===== src/rtl/occupancy_grid_streamer_if.sv =====
// Grid-dump bus: RAM read port plus the valid/ready cell stream, bundled for the streamer.
// The master side belongs to the streamer; the slave side belongs to the RAM and the consumer.
interface occupancy_grid_streamer_if #(
    parameter int DATA_WIDTH = 8,
    parameter int ADDR_WIDTH = 15
);
    logic                  mem_read_enable;
    logic [ADDR_WIDTH-1:0] mem_address;
    logic [DATA_WIDTH-1:0] mem_read_data;
    logic                  out_valid;
    logic                  out_ready;
    logic [DATA_WIDTH-1:0] out_data;
    logic                  out_last;

    modport master (
        output mem_read_enable, mem_address, out_valid, out_data, out_last,
        input  mem_read_data, out_ready
    );

    modport slave (
        input  mem_read_enable, mem_address, out_valid, out_data, out_last,
        output mem_read_data, out_ready
    );
endinterface


===== src/rtl/occupancy_grid_streamer.sv =====
// Row-major occupancy-grid dump; first beat 2 cycles after start, 1 beat/cycle; out_ready stalls reads via 2-entry buffer.
// GRID_STREAMER_CHECKSUM_EN appends an XOR-of-all-cells beat after the last cell.
module occupancy_grid_streamer #(
    parameter int GRID_WIDTH  = 256,
    parameter int GRID_HEIGHT = 128,
    parameter int DATA_WIDTH  = 8
) (
    input  logic clock,
    input  logic reset,
    input  logic start,
    output logic busy,
    output logic done,
    occupancy_grid_streamer_if.master bus
);
    localparam int N          = GRID_WIDTH * GRID_HEIGHT;
    localparam int ADDR_WIDTH = $clog2(N);
`ifdef GRID_STREAMER_CHECKSUM_EN
    localparam int TOTAL = N + 1;
`else
    localparam int TOTAL = N;
`endif
    localparam int CNT_W = $clog2(TOTAL + 1);

    typedef enum logic [1:0] {IDLE, READ, DRAIN, DONE} state_t;

    state_t                state_q, state_d;
    logic [ADDR_WIDTH-1:0] addr_q, addr_d;
    logic [CNT_W-1:0]      out_cnt_q, out_cnt_d;
    logic                  inflight_q, inflight_d;
    logic [DATA_WIDTH-1:0] fifo_q [2];
    logic [DATA_WIDTH-1:0] fifo_d [2];
    logic                  wr_ptr_q, wr_ptr_d, rd_ptr_q, rd_ptr_d;
    logic [1:0]            count_q, count_d;

    logic                  issue, pop, fifo_pop, push, out_vld, out_lst, csum_vld;
    logic [DATA_WIDTH-1:0] out_dat;
    logic [2:0]            occ_after;

`ifdef GRID_STREAMER_CHECKSUM_EN
    logic [DATA_WIDTH-1:0] csum_q, csum_d;
    // Checksum beat only once every cell has been delivered and nothing is left in flight.
    assign csum_vld = (state_q == DRAIN) && (count_q == 2'd0) && !inflight_q
                      && (out_cnt_q == CNT_W'(N));
`else
    assign csum_vld = 1'b0;
`endif

    // A returning read word bypasses the empty buffer so the first beat costs no extra cycle.
    assign out_vld = (count_q != 2'd0) || inflight_q || csum_vld;
    assign out_lst = out_vld && (out_cnt_q == CNT_W'(TOTAL - 1));
    assign pop     = out_vld && bus.out_ready;

    always_comb begin
        out_dat = '0;
        if (count_q != 2'd0) begin
            out_dat = fifo_q[rd_ptr_q];
        end else if (inflight_q) begin
            out_dat = bus.mem_read_data;
        end
`ifdef GRID_STREAMER_CHECKSUM_EN
        else if (csum_vld) begin
            out_dat = csum_q;
        end
`endif
    end

    always_comb begin
        state_d    = state_q;
        addr_d     = addr_q;
        out_cnt_d  = out_cnt_q;
        wr_ptr_d   = wr_ptr_q;
        rd_ptr_d   = rd_ptr_q;
        fifo_d     = fifo_q;
`ifdef GRID_STREAMER_CHECKSUM_EN
        csum_d     = csum_q;
        if (inflight_q) begin
            csum_d = csum_q ^ bus.mem_read_data;
        end
`endif
        fifo_pop  = pop && (count_q != 2'd0);
        push      = inflight_q && !(pop && (count_q == 2'd0));
        occ_after = {1'b0, count_q} + {2'b00, inflight_q} - {2'b00, pop};
        issue     = (state_q == READ) && (occ_after < 3'd2);
        inflight_d = issue;

        if (push) begin
            fifo_d[wr_ptr_q] = bus.mem_read_data;
            wr_ptr_d         = ~wr_ptr_q;
        end
        if (fifo_pop) begin
            rd_ptr_d = ~rd_ptr_q;
        end
        count_d = count_q + 2'(push) - 2'(fifo_pop);
        if (pop) begin
            out_cnt_d = out_cnt_q + 1'b1;
        end
        if (issue && (addr_q != ADDR_WIDTH'(N - 1))) begin
            addr_d = addr_q + 1'b1;
        end

        case (state_q)
            IDLE: begin
                if (start) begin
                    state_d   = READ;
                    addr_d    = '0;
                    out_cnt_d = '0;
`ifdef GRID_STREAMER_CHECKSUM_EN
                    csum_d    = '0;
`endif
                end
            end
            READ:    if (issue && (addr_q == ADDR_WIDTH'(N - 1))) state_d = DRAIN;
            DRAIN:   if (pop && out_lst) state_d = DONE;
            default: state_d = IDLE;
        endcase
    end

    always_ff @(posedge clock) begin
        if (!reset) begin
            state_q    <= IDLE;
            addr_q     <= '0;
            out_cnt_q  <= '0;
            inflight_q <= 1'b0;
            fifo_q[0]  <= '0;
            fifo_q[1]  <= '0;
            wr_ptr_q   <= 1'b0;
            rd_ptr_q   <= 1'b0;
            count_q    <= 2'd0;
`ifdef GRID_STREAMER_CHECKSUM_EN
            csum_q     <= '0;
`endif
        end else begin
            state_q    <= state_d;
            addr_q     <= addr_d;
            out_cnt_q  <= out_cnt_d;
            inflight_q <= inflight_d;
            fifo_q     <= fifo_d;
            wr_ptr_q   <= wr_ptr_d;
            rd_ptr_q   <= rd_ptr_d;
            count_q    <= count_d;
`ifdef GRID_STREAMER_CHECKSUM_EN
            csum_q     <= csum_d;
`endif
        end
    end

    assign bus.mem_read_enable = issue;
    assign bus.mem_address     = addr_q;
    assign bus.out_valid       = out_vld;
    assign bus.out_data        = out_dat;
    assign bus.out_last        = out_lst;
    assign busy                = (state_q != IDLE);
    assign done                = (state_q == DONE);
endmodule

===== src/flat_wrapper.sv =====
// flat-port wrapper written by rule: the top's interface ports become plain ports
module occupancy_grid_streamer_flat 
#(
    parameter int GRID_WIDTH  = 256,
    parameter int GRID_HEIGHT = 128,
    parameter int DATA_WIDTH  = 8
)
  (clock, reset, start, busy, done, bus_mem_read_enable, bus_mem_address, bus_out_valid, bus_out_data, bus_out_last, bus_mem_read_data, bus_out_ready);
  occupancy_grid_streamer_if #(.DATA_WIDTH(DATA_WIDTH)) bus_i ();
  input  logic clock;
  input  logic reset;
  input  logic start;
  output logic busy;
  output logic done;
  output wire logic [$bits(bus_i.mem_read_enable)-1:0] bus_mem_read_enable;
  output wire logic [$bits(bus_i.mem_address)-1:0] bus_mem_address;
  output wire logic [$bits(bus_i.out_valid)-1:0] bus_out_valid;
  output wire logic [$bits(bus_i.out_data)-1:0] bus_out_data;
  output wire logic [$bits(bus_i.out_last)-1:0] bus_out_last;
  input wire logic [$bits(bus_i.mem_read_data)-1:0] bus_mem_read_data;
  input wire logic [$bits(bus_i.out_ready)-1:0] bus_out_ready;
  assign bus_mem_read_enable = bus_i.mem_read_enable;
  assign bus_mem_address = bus_i.mem_address;
  assign bus_out_valid = bus_i.out_valid;
  assign bus_out_data = bus_i.out_data;
  assign bus_out_last = bus_i.out_last;
  assign bus_i.mem_read_data = bus_mem_read_data;
  assign bus_i.out_ready = bus_out_ready;
  occupancy_grid_streamer #(.GRID_WIDTH(GRID_WIDTH), .GRID_HEIGHT(GRID_HEIGHT), .DATA_WIDTH(DATA_WIDTH)) u_core (.clock(clock), .reset(reset), .start(start), .busy(busy), .done(done), .bus(bus_i));
endmodule

===== config.mk =====
export PLATFORM = asap7
export DESIGN_NAME = occupancy_grid_streamer_flat
export DESIGN_NICKNAME = d
export VERILOG_FILES = /design/src/rtl/occupancy_grid_streamer_if.sv /design/src/rtl/occupancy_grid_streamer.sv /design/src/flat_wrapper.sv
export SDC_FILE = /design/constraint.sdc
export NUM_CORES = 1
export LEC_CHECK = 0
export BUFFER_PORTS_ARGS = -buffer_cell BUFx2_ASAP7_75t_R
export CORE_MARGIN = 1.5
export CORE_UTILIZATION = 62
export CORNER = TC
export CTS_BUF_LIST = BUFx8_ASAP7_75t_R
export CTS_CLUSTER_SIZE = 20
export DETAILED_ROUTE_END_ITERATION = 7
export PLACE_DENSITY = 0.84
export SYNTH_ARGS = -nofsm -noshare
export SYNTH_HDL_FRONTEND = slang
export SYNTH_SLANG_ARGS = --single-unit

===== constraint.sdc =====
# times in ps, capacitances in fF
create_clock -name clock -period 520 [get_ports clock]
set_input_delay 52 -clock clock [delete_from_list [all_inputs] [get_ports clock]]
set_output_delay 52 -clock clock [all_outputs]
set_load 0.5 [all_outputs]

After elaboration in Yosys (flattened, before gate mapping):

Index checks and enable logic that the tools add are counted.

* memory bits (read-only): 0
* bits in registers: 54
* output and inout port bits: 28
* memories kept: 0
* latch bits: 0
* logic and storage cells: 67
* memory bits (writable): 0

* $add $sub $neg: 6
* multiplexer cells: 18
* div/mod/pow operators: 0
* shift operators: 0
* $mul: 0
* magnitude comparators: 4
* reduce and logical (&&, ||, !) cells: 17
* bitwise gates (word level): 4
* equal/unequal tests: 9

Operators by type and width (count)
* two-way mux 16 bit: 3
* two-way mux 8 bit: 6
* two-way mux 15 bit: 3
* adder 16 x 1 -> 16 bit, second input constant: 1
* bitwise mux 16 bit: 1
* == test 16 x 15 -> 1 bit, second input constant: 1
* adder 15 x 1 -> 15 bit, second input constant: 1
* == test 15 bit, second input constant: 1
* inequality test 15 bit, second input constant: 1
* logical AND 1 bit: 10
* demux 8 bit (select 1 bit): 1
* two-way mux 2 bit: 3
* case mux 2 bit (3 select lines): 1
* == test 2 bit, second input constant: 2
* >= comparator 2 bit, second input constant: 2
* zero test 2 bit: 2
* inequality test 2 bit, second input constant: 2
* NOT 1 -> 2 bit: 2
* nonzero test 2 bit: 2
* adder 2 x 1 -> 3 bit: 1
* less-than comparator 3 x 2 -> 1 bit, second input constant: 1
* AND reduction 3 bit: 1
* subtractor 3 x 1 -> 3 bit: 1
* adder 2 x 1 -> 2 bit: 1
* 7 further kinds: 8

Depth between registers and ports, before layout:

Gate-level depths: netlist of the first run.

* depth in word-level cells: 10
* depth in mapped cells: 7
* mapped depth without buffers: 5

Worst setup path after synthesis of the first run:

OpenSTA, ideal clock, no wires.

* path type: register to register
* start point: register u_core.out_cnt_q[2]
* end point: register u_core.out_cnt_q[14]
* cell stages (with the launch flop): 6
* clock period less this slack: 291.7 ps
* slack: 228.3 ps
* path buffers: 0
* data arrival time: 276.7 ps
* path through: DFFHQNx1 > OR4x1 > OR5x1 > OR5x1 > XOR2x2 > AND2x4

* longest elaborated chain between the ends: 4

RTL lines
* from (decl): line occupancy_grid_streamer.sv:28 `logic [CNT_W-1:0] out_cnt_q, out_cnt_d;`
* from (signal assigned): line occupancy_grid_streamer.sv:135 `out_cnt_q <= out_cnt_d;`
* adder 16 x 1 -> 16 bit (*): line occupancy_grid_streamer.sv:95 `out_cnt_d = out_cnt_q + 1'b1;`
* two-way mux 16 bit (*): line occupancy_grid_streamer.sv:94 `if (pop) begin`
* two-way mux 16 bit: line occupancy_grid_streamer.sv:103 `if (start) begin`
* two-way mux 16 bit (*): line occupancy_grid_streamer.sv:101 `case (state_q)`

Every way passes the cells marked *; elsewhere a longest branch is shown, timed or not.
A chain may end at the register's enable or synchronous reset.

Final worst setup path of the first run:

* start point: register u_core.out_cnt_q[2]
* end point: output bus_out_last

* longest elaborated chain between the ends: 2

RTL lines
* == test 16 x 15 -> 1 bit: line occupancy_grid_streamer.sv:50 `assign out_lst = out_vld && (out_cnt_q == CNT_W'(TOTAL - 1));`
* logical AND 1 bit: line occupancy_grid_streamer.sv:50
* to (decl): line flat_wrapper.sv:19 `output wire logic [$bits(bus_i.out_last)-1:0] bus_out_last;`

No other way between the ends.

==> results of run 1 <==
## cell type report
cell class                      instances  share of cell area [%]
Sequential cell                        54                    36.6
Multi-Input combinational cell        203                    47.2
Clock buffer                            6                    2.44
Inverter                               33                    3.36
Tap cell                               56                    3.80
Timing Repair Buffer                   39                    6.61
## report_power, final
group / internal (uW) / switching [uW] / total (uW)
sequential: 126 / 2.39 / 128
clock: 39.4 / 36.4 / 75.9
combinational: 9.70 / 10.1 / 19.8
total: 175 / 48.9 / 224
## per-layer routing
| layer | vias to the layer above | part of all wire [%] | global-route usage [%] |
|---|---|---|---|
| M7 | - | 0 | 0 |
| M6 | 0 | 0 | 0 |
| M5 | 0 | 2.4 | 1.82 |
| M4 | 20 | 10 | 2.93 |
| M3 | 138 | 46 | 12.4 |
| M2 | 1432 | 41 | 15.6 |
| M1 | 1114 | - | - |
## cell families after synthesis
family / count (synthesis)
buffers and inverters: 50
DFF: 54
AOI/OAI and AO/OA: 72
xor gates and xnor gates: 9
and+or+nand+nor: 122
## through the flow
step                worst slack, ps  utilization [%]  hold slack, ps  power, uW  area [sq um]
floorplan                       228                -            54.7        148          38.8
global placement                215             70.4            57.6        152          41.9
detailed placement              214             70.4            58.1        153          41.9
CTS                             196             72.1            36.7        225          43.0
global route                    187             72.1            36.0        230          43.0
finish                          196             72.1            36.9        224          43.0
## worst max-delay path by stage
stage,depth (start not counted),to
after floorplan,5,u_core.out_cnt_q[14]
after global placement,6,u_core.out_cnt_q[10]
after detailed placement,6,u_core.out_cnt_q[10]
after CTS,4,bus_out_last
after global routing,4,bus_out_last
final,4,bus_out_last
## flip-flops by register name, indices dropped and copies added (netlist names)
name	flops
u_core.fifo_q	16
u_core.out_cnt_q	16
u_core.bus.mem_address	15
u_core.count_q	2
u_core.state_q	2
u_core.inflight_q	1
u_core.rd_ptr_q	1
u_core.wr_ptr_q	1
## cell usage in the layout, fill, tap and decap left out, types with 6 or more instances in the layout
| master | Yosys | final |
|---|---|---|
| DFFHQNx1 | 54 | 54 |
| AND3x1 | 27 | 27 |
| NOR2x1 | 12 | 12 |
| OR3x1 | 15 | 15 |
| OA211x2 | 24 | 24 |
| OR4x1 | 14 | 14 |
| OR2x2 | 7 | 7 |
| OAI21x1 | 9 | 9 |
| NAND2x1 | 26 | 26 |
| BUFx2 | 13 | 39 |
| AO21x1 | 26 | 26 |
| AND2x2 | 10 | 10 |
| BUFx8 | 0 | 6 |
| INVx1 | 33 | 33 |
| OA21x2 | 7 | 7 |
==> results.py, run 1 <==
metrics = {
    "status": {
        "outcome": "finished, final reports clean",
    },
    "final_layout": {
        "fin_cells": 391,
        "drive_gt1_share_pct": 31.0,
        "multi_input_area_sq_um": 20.3,
        "num_antenna_cells": 0,
        "area_delta_synth_final_pct": 10.9,
        "seq_area_sq_um": 15.7,
        "num-nets-final": 348,
        "nFillCells": 328,
    },
    "synthesis": {
        "synth_area_per_cell_sq_um": 0.126,
        "synth-main-ff-cell": "DFFHQNx1",
        "yosys-top-cells-count": "DFFHQNx1 (54), INVx1 (33), AND3x1 (27), AO21x1 (26), NAND2x1 (26)",
        "synthArstFlopShare_pct": 0,
        "synth-seq-cells": 54,
        "synthXorXnorAreaFrac_pct": 3.76,
        "yosys-top-cells-area": "DFFHQNx1 (41%), OA211x2 (7.2%), AND3x1 (6.1%), AO21x1 (5.9%), NAND2x1 (5.9%)",
        "synth_cells": 307,
        "synth_adder_area_share_pct": 0,
        "post-synth-top-area-cell": "DFFHQNx1",
        "synth_compound_area_share_pct": 19.5,
        "synth-simple-area-share_pct": 29.0,
        "netlist_area_sq_um": 38.8,
        "synth_nets": 319,
        "yosys_warnings": 1,
        "yosysMostFrequentCell": "DFFHQNx1",
        "synth_comb_area_leader": "simple AND/OR/NAND/NOR gates",
        "ys_types": 27,
        "yosys.area.top_type_share_pct": 40.6,
        "synth-seq-area-share_pct": 40.6,
    },
    "floorplanning": {
        "initial_core_util_pct": 65.0,
        "row_count": 28,
        "dieHeight_microns": 10.9,
        "design.core.area_sq_um": 59.6,
        "ios": 40,
        "die_x_microns": 10.9,
        "dieArea_sq_um": 119,
    },
    "cts": {
        "clock_sinks": 54,
        "cts_buffers": 5,
        "clock_latency_ps": 49,
        "clockBufferDepth": 2,
        "cts_resized": 0,
        "clkTransAtPathRegs_ps": 18,
        "clockRootBuffer": "BUFx8",
        "cts-htree-levels": 2,
        "cts_tree": "done",
        "cts_setup_buffers": 0,
        "holdBufCountCts": 0,
    },
    "hold_path": {
        "hold_path_class": "in2reg",
        "hp-start": "bus_mem_read_data[3]",
        "hold_depth": 2,
        "worstHoldEndpoint": "u_core.fifo_q[11]",
    },
    "pwr": {
        "power_per_cell_area_nw_per_um2": 5210,
        "leakagePower_uw": 0.0404,
        "ir_worst_vdd_mv": 1.86,
    },
    "placed_design": {
        "gp_congestion": 0.547,
        "placed_cells": 385,
        "portBuffers": 39,
        "dp_hpwl_microns": 463,
    },
    "setup_path": {
        "arrival_ps": 272,
        "critPathBufInv": 1,
        "critPathRequiredTime_ps": 468,
        "slowest_delay_ps": 69,
        "critPathCaptureType": "output port",
        "setup.worst_path.start": "u_core.out_cnt_q[2]",
        "cpMaxStageDelayCell": "OR5x1",
        "timing.rr.start": "u_core.out_cnt_q[2]",
        "worst-path-max-fanout": 6,
        "reg2reg_slack_ps": 215,
        "worstRegToRegCells": 5,
        "path_delay_family": "simple AND/OR/NAND/NOR gates",
        "startpoint_type": "flip-flop",
        "cp_cell_sequence": "OR4x1 -> OR5x1 -> NOR2x1 -> BUFx2",
        "path_class": "reg2out",
        "timing.rr.end": "u_core.out_cnt_q[14]",
    },
    "sta": {
        "hold_viol_final": 0,
        "tns_ps": 0,
        "setup_viol": 0,
        "report.final.slew_viol_count": 0,
        "slew_headroom_pct": 50.2,
        "max_freq_mhz": 3080,
        "fin_crit_sh_pct": 62.3,
        "tightest_slew_ps": 159,
        "finClkSkew_ps": 2.82,
        "fin_crit_ps": 324,
        "rsz0062_at_grt": "no",
    },
    "run": {
        "cap_violations": 0,
    },
    "global_routing": {
        "grt_pass1_vias": 2381,
        "grt_pass1_wl_microns": 1080,
        "grt_max_degree": 32,
        "track_usage_pct": 6.71,
        "grt-ovfl-total": 0,
    },
    "drt": {
        "dr_wl_m4_microns": 64,
        "vias": 2704,
        "dr.pass1.iters": 2,
        "drt.antenna.violating_nets": 0,
        "drc": 0,
        "dr.first_iter.drc_count": 43,
        "wirelength_microns": 637,
        "route.m3.wl_microns": 295,
        "wl_per_cell_microns": 1.63,
        "viasPerCell": 6.92,
        "m2_length_microns": 262,
    },
}
(Power assumes the default switching activity.)
==> inputs of run 2 (changes only) <==
ABC_AREA = 1   (was unset)
CORE_UTILIZATION = 54   (was 62)
PLACE_DENSITY = 0.77   (was 0.84)
clock period = 270 ps   (was 520 ps; I/O delays follow)
==> results.py, run 2 <==
metrics = {
    "setup_path": {
        "critPathCaptureType": "output port",
        "reg2reg_slack_ps": 5,
        "path_delay_family": "simple AND/OR/NAND/NOR gates",
        "critPathRequiredTime_ps": 243,
        "worst-path-max-fanout": 3,
        "timing.rr.start": "u_core.inflight_q",
        "cpMaxStageDelayCell": "DFFHQNx1",
        "timing.rr.end": "u_core.bus.mem_address[12]",
        "critPathBufInv": 2,
        "crit_top_cell": "NOR2x1",
        "worstRegToRegCells": 8,
        "slowest_delay_ps": 63,
        "cp_cell_sequence": "NOR2x1 -> NAND3x1 -> NOR2x1 -> NAND3x2 -> INVx1 -> BUFx2",
        "path_class": "reg2out",
        "startpoint_type": "flip-flop",
        "arrival_ps": 239,
    },
    "placed_design": {
        "dpl_cell_area_sq_um": 49.0,
        "portBuffers": 39,
        "gp_congestion": 0.542,
        "dp_hpwl_microns": 594,
        "dpl_worst_slack_ps": 7.90,
    },
    "synthesis": {
        "yosys-top-cells-count": "INVx1 (58), DFFHQNx1 (54), NOR2x1 (51), NAND2x1 (36), AO21x1 (33)",
        "synth_nets": 381,
        "synth_cells": 369,
        "synth_area_per_cell_sq_um": 0.118,
        "synthArstFlopShare_pct": 0,
        "yosys_warnings": 1,
        "post-synth-top-area-cell": "DFFHQNx1",
        "synth-seq-cells": 54,
        "netlist_area_sq_um": 43.5,
        "synth-main-ff-cell": "DFFHQNx1",
        "synth-seq-area-share_pct": 36.2,
        "yosys-top-cells-area": "DFFHQNx1 (36%), NOR2x1 (10%), NAND2x1 (7.2%), AO21x1 (6.6%), AOI21x1 (5.9%)",
        "yosysMostFrequentCell": "INVx1",
        "ys_types": 29,
        "yosys.area.top_type_share_pct": 36.2,
    },
    "status": {
        "outcome": "finished, final reports clean",
    },
    "cts": {
        "clockRootBuffer": "BUFx8",
        "clkTransAtPathRegs_ps": 20,
        "clock_sinks": 54,
        "clockBufferDepth": 2,
        "holdBufCountCts": 0,
        "cts_buffers": 5,
        "cts-htree-levels": 2,
        "clock_latency_ps": 50,
        "cts_tree": "done",
    },
    "sta": {
        "max_freq_mhz": 3760,
        "slew_headroom_pct": 65.3,
        "setup_viol": 0,
        "setup_slack_ps": 3.90,
        "hold_viol_final": 0,
        "holdWs_ps": 14.2,
        "rsz0062_at_grt": "yes",
        "tightest_slew_ps": 111,
        "fin_crit_ps": 266,
        "finClkSkew_ps": 3.10,
        "fin_crit_sh_pct": 98.6,
        "report.final.slew_viol_count": 0,
    },
    "final_layout": {
        "nFillCells": 421,
        "most-common-layout-cells": "INVx1 (58), DFFHQNx1 (54), NOR2x1 (50)",
        "num_antenna_cells": 0,
        "multi_input_area_sq_um": 23.9,
        "seq_area_sq_um": 15.7,
        "fin_area_sq_um": 52.6,
        "num-nets-final": 459,
        "drive_gt1_share_pct": 29.5,
        "post-route-util_pct": 68.0,
        "final_common_cell": "INVx1",
        "area_delta_synth_final_pct": 20.9,
    },
    "drt": {
        "wl_per_cell_microns": 1.53,
        "m2_length_microns": 300,
        "drt.antenna.violating_nets": 0,
        "dr.first_iter.drc_count": 63,
        "dr_wl_m4_microns": 82,
        "dr.pass1.iters": 2,
        "wirelength_microns": 785,
        "vias": 3119,
        "drc": 0,
        "viasPerCell": 6.09,
        "route.m3.wl_microns": 379,
    },
    "global_routing": {
        "grt_pass1_wl_microns": 1340,
        "grt_max_degree": 20,
        "track_usage_pct": 6.86,
        "grt_pass1_vias": 2995,
        "grt-ovfl-total": 0,
    },
    "hold_path": {
        "worstHoldEndpoint": "u_core.count_q[0]",
        "hold_depth": 3,
        "hp-start": "bus_out_ready",
        "hold_path_class": "in2reg",
    },
    "pwr": {
        "power_per_cell_area_nw_per_um2": 9510,
        "ir_worst_vdd_mv": 2.95,
        "leakagePower_uw": 0.0489,
    },
    "floorplanning": {
        "die_x_microns": 12.0,
        "row_count": 32,
        "ios": 40,
        "dieHeight_microns": 12.0,
        "dieArea_sq_um": 143,
        "initial_core_util_pct": 56.2,
        "design.core.area_sq_um": 77.4,
    },
    "run": {
        "cap_violations": 0,
    },
}
[run 2: worst max-delay path by stage]
stage                         startpoint                          to  slack [ps]  cells after the start
2_1_floorplan          u_core.inflight_q           u_core.fifo_q[14]           6                      7
3_3_place_gp   u_core.bus.mem_address[0]  u_core.bus.mem_address[12]          12                      8
3_5_place_dp   u_core.bus.mem_address[1]  u_core.bus.mem_address[12]           8                      8
4_1_cts             u_core.out_cnt_q[11]                bus_out_last         0.3                      6
5_1_grt             u_core.out_cnt_q[11]                bus_out_last          -8                      6
6_report            u_core.out_cnt_q[11]                bus_out_last           4                      6
[run 2: worst reg2reg max path: stages, from the launching register on]
cell	delay [ps]
DFFHQNx1	60
BUFx3	29
NOR2x1	12
AOI21x1	14
OAI21x1	38
NOR2x1	34
AND2x2	33
NOR2x1	10
OA21x2	23
[run 2: per-layer routing]
metal	track usage [%]	vias up	part of all wire (%)
M7	0	-	0
M6	0	0	0
M5	1.92	0	2.8
M4	2.57	26	10
M3	13.6	141	48
M2	15.2	1618	38
M1	-	1334	-
[run 2: cells by family (layout without fill, tap and decap cells)]
group,after synthesis,count (layout),synth area share (%)
AO/OA/AOI/OAI,85,85,21.0
XOR/XNOR,1,1,0.368
buffers and inverters,77,156,9.28
flip-flops,54,54,36.2
AND/OR/NAND/NOR,152,152,33.2
[run 2: area by class of cell]
class / instances / share of cell area, %
Multi-Input combinational cell: 238 / 45.5
Sequential cell: 54 / 29.9
Timing Repair Buffer: 84 / 13.1
Inverter: 64 / 5.65
Tap cell: 64 / 3.54
Clock buffer: 6 / 1.99
Clock inverter: 2 / 0.305
[run 2: timing repair]
item | 4_1_cts | 5_1_grt
gates resized for setup | 2 | 4
setup endpoints to repair | 9 | 16
pin swaps | 5 | 14
setup buffers | 12 | 13
[run 2: metrics by stage]
stage,power (uW),std cells,TNS [ps]
after floorplan,321,369,0
after global routing,514,512,-16.3
after detailed placement,340,480,0
final,501,512,0
after global placement,339,480,0
after CTS,496,500,0
[run 2: power by group]
| group | internal [uW] | switching (uW) |
|---|---|---|
| logic | 42.0 | 49.6 |
| clock network | 79.3 | 80.3 |
| registers | 245 | 4.17 |
| total | 367 | 134 |
==> inputs of run 3 (changes only) <==
ABC_AREA = unset   (was 1)
PLACE_DENSITY = 0.78   (was 0.77)
==> results.py, run 3 (synthesis results as in run 1) <==
metrics = {
    "final_layout": {
        "most-common-layout-cells": "DFFHQNx1 (54), BUFx3 (47), BUFx2 (38)",
        "post-route-util_pct": 69.7,
        "area_delta_synth_final_pct": 22.8,
        "seq_area_sq_um": 15.7,
        "multi_input_area_sq_um": 20.5,
        "drive_gt1_share_pct": 40.1,
        "final_common_cell": "DFFHQNx1",
        "fin_cells": 444,
        "num-nets-final": 395,
        "num_antenna_cells": 0,
        "nFillCells": 336,
        "fin_area_sq_um": 47.6,
    },
    "global_routing": {
        "grt_pass1_wl_microns": 1160,
        "grt-ovfl-total": 0,
        "grt_max_degree": 32,
        "track_usage_pct": 6.43,
        "grt_pass1_vias": 2696,
    },
    "sta": {
        "hold_viol_final": 0,
        "finClkSkew_ps": 2.62,
        "slew_headroom_pct": 65.1,
        "max_freq_mhz": 3460,
        "tightest_slew_ps": 112,
        "fin_crit_ps": 289,
        "fin_crit_sh_pct": 107,
        "rsz0062_at_grt": "yes",
        "setup_slack_ps": -19.2,
        "report.final.slew_viol_count": 0,
        "holdWs_ps": 11.8,
        "setup_viol": 5,
    },
    "cts": {
        "clockRootBuffer": "BUFx8",
        "clkTransAtPathRegs_ps": 18,
        "clock_latency_ps": 50,
        "holdBufCountCts": 0,
        "clockBufferDepth": 2,
        "cts_tree": "done",
        "cts-htree-levels": 2,
        "clock_sinks": 54,
        "cts_buffers": 5,
    },
    "drt": {
        "vias": 2930,
        "drc": 0,
        "wirelength_microns": 691,
        "drt.antenna.violating_nets": 0,
        "wl_per_cell_microns": 1.56,
        "dr.pass1.iters": 3,
        "dr.first_iter.drc_count": 128,
        "viasPerCell": 6.60,
    },
    "status": {
        "outcome": "complete, but fails checks",
        "violations": "negative setup slack",
    },
    "setup_path": {
        "path_class": "reg2reg",
        "critPathCaptureType": "flip-flop",
        "arrival_ps": 327,
        "critPathRequiredTime_ps": 308,
        "worstRegToRegCells": 7,
        "reg2reg_slack_ps": -19,
        "crit_top_cell": "OR4x1",
        "startpoint_type": "flip-flop",
        "critPathBufInv": 2,
        "cp_num_cells": 7,
        "timing.rr.start": "u_core.out_cnt_q[2]",
        "setup.worst_path.start": "u_core.out_cnt_q[2]",
        "slowest_delay_ps": 54,
        "path_delay_family": "simple AND/OR/NAND/NOR gates",
        "worst-path-max-fanout": 4,
        "critPathCapture": "u_core.out_cnt_q[13]",
        "cpMaxStageDelayCell": "DFFHQNx1",
        "timing.rr.end": "u_core.out_cnt_q[13]",
        "cp_cell_sequence": "OR4x1 -> OR5x1 -> BUFx3 -> BUFx6f -> OR4x1 -> NAND2x1 -> AND3x1",
    },
    "pwr": {
        "ir_worst_vdd_mv": 3.60,
        "leakagePower_uw": 0.0502,
        "power_per_cell_area_nw_per_um2": 9270,
    },
    "placed_design": {
        "portBuffers": 39,
        "dpl_cell_area_sq_um": 45.6,
        "gp_congestion": 0.530,
        "dp_hpwl_microns": 516,
        "placed_cells": 429,
        "dpl_worst_slack_ps": -22.2,
    },
    "floorplanning": {
        "ios": 40,
        "design.core.area_sq_um": 68.2,
        "die_x_microns": 11.5,
        "initial_core_util_pct": 56.8,
        "dieArea_sq_um": 132,
        "row_count": 30,
        "dieHeight_microns": 11.5,
    },
    "run": {
        "cap_violations": 0,
    },
    "hold_path": {
        "hold_path_class": "in2reg",
    },
}
run 3: changes by cell type in the layout (fill, tap and decap cells not counted), moves of 5 or more:
cell     change
AO21x1       -8
NAND3x1      -7
NOR2x1      -39
OR3x1        +9
OR2x2        +5
OR4x1       +13
NAND2x1     -10
OA211x2     +15
AOI21x1     -18
INVx1       -24
run 3: report_power, final:
part | internal (uW) | leakage [uW] | switching [uW] | total, uW
sequential | 242 | 0.0119 | 2.26 | 244
combinational | 23.4 | 0.0368 | 23.3 | 46.8
clock | 77.4 | 0.00151 | 72.9 | 150
run 3: timing repair:
item / CTS / global route
setup endpoints to repair: 5 / 10
gates resized for setup: 2 / 3
setup buffers: 2 / 5
pin swaps: 5 / 3
cloned: 0 / 0
run 3: layout make-up:
| type | instances | share of cell area [%] |
|---|---|---|
| clock buffer | 6 | 2.21 |
| clock inverter | 2 | 0.214 |
| inverter | 33 | 3.03 |
| multi-input combinational | 203 | 43.0 |
| sequential | 54 | 33.1 |
| tap | 60 | 3.68 |
| timing repair buffer | 86 | 14.8 |
run 3: per-layer routing:
layer | up-vias | wire length, microns | track usage (%)
M6 | 0 | 0 | 0
M2 | 1541 | 275 | 14.3
M7 | - | 0 | 0
M1 | 1211 | - | -
M3 | 146 | 333 | 12.6
M4 | 32 | 56 | 2.12
M5 | 0 | 26 | 2.31
run 3: worst min path at each step:
stage                     cells after the start                 start  slack, ps           endpoint
after global routing                          2  bus_mem_read_data[5]         11  u_core.fifo_q[13]
final                                         2  bus_mem_read_data[5]         12   u_core.fifo_q[5]
after floorplan                               1  bus_mem_read_data[0]         46   u_core.fifo_q[0]
after CTS                                     2  bus_mem_read_data[4]         11   u_core.fifo_q[4]
after global placement                        2  bus_mem_read_data[5]         66   u_core.fifo_q[5]
after detailed placement                      2  bus_mem_read_data[4]         65   u_core.fifo_q[4]
run 3: worst register-to-register path, delay by kind of cell (launching register included):
family | cells | stage delay [ps]
buf+inv | 2 | 44
simple gates | 5 | 180
flops | 1 | 54
run 3: per-stage QoR:
| stage | setup TNS, ps | power [uW] |
|---|---|---|
| 6_report | -60.2 | 441 |
| 5_1_grt | -97.7 | 451 |
| 3_3_place_gp | -26.5 | 298 |
| 4_1_cts | -49.8 | 441 |
| 3_5_place_dp | -41.9 | 299 |
| 2_1_floorplan | -39.4 | 285 |
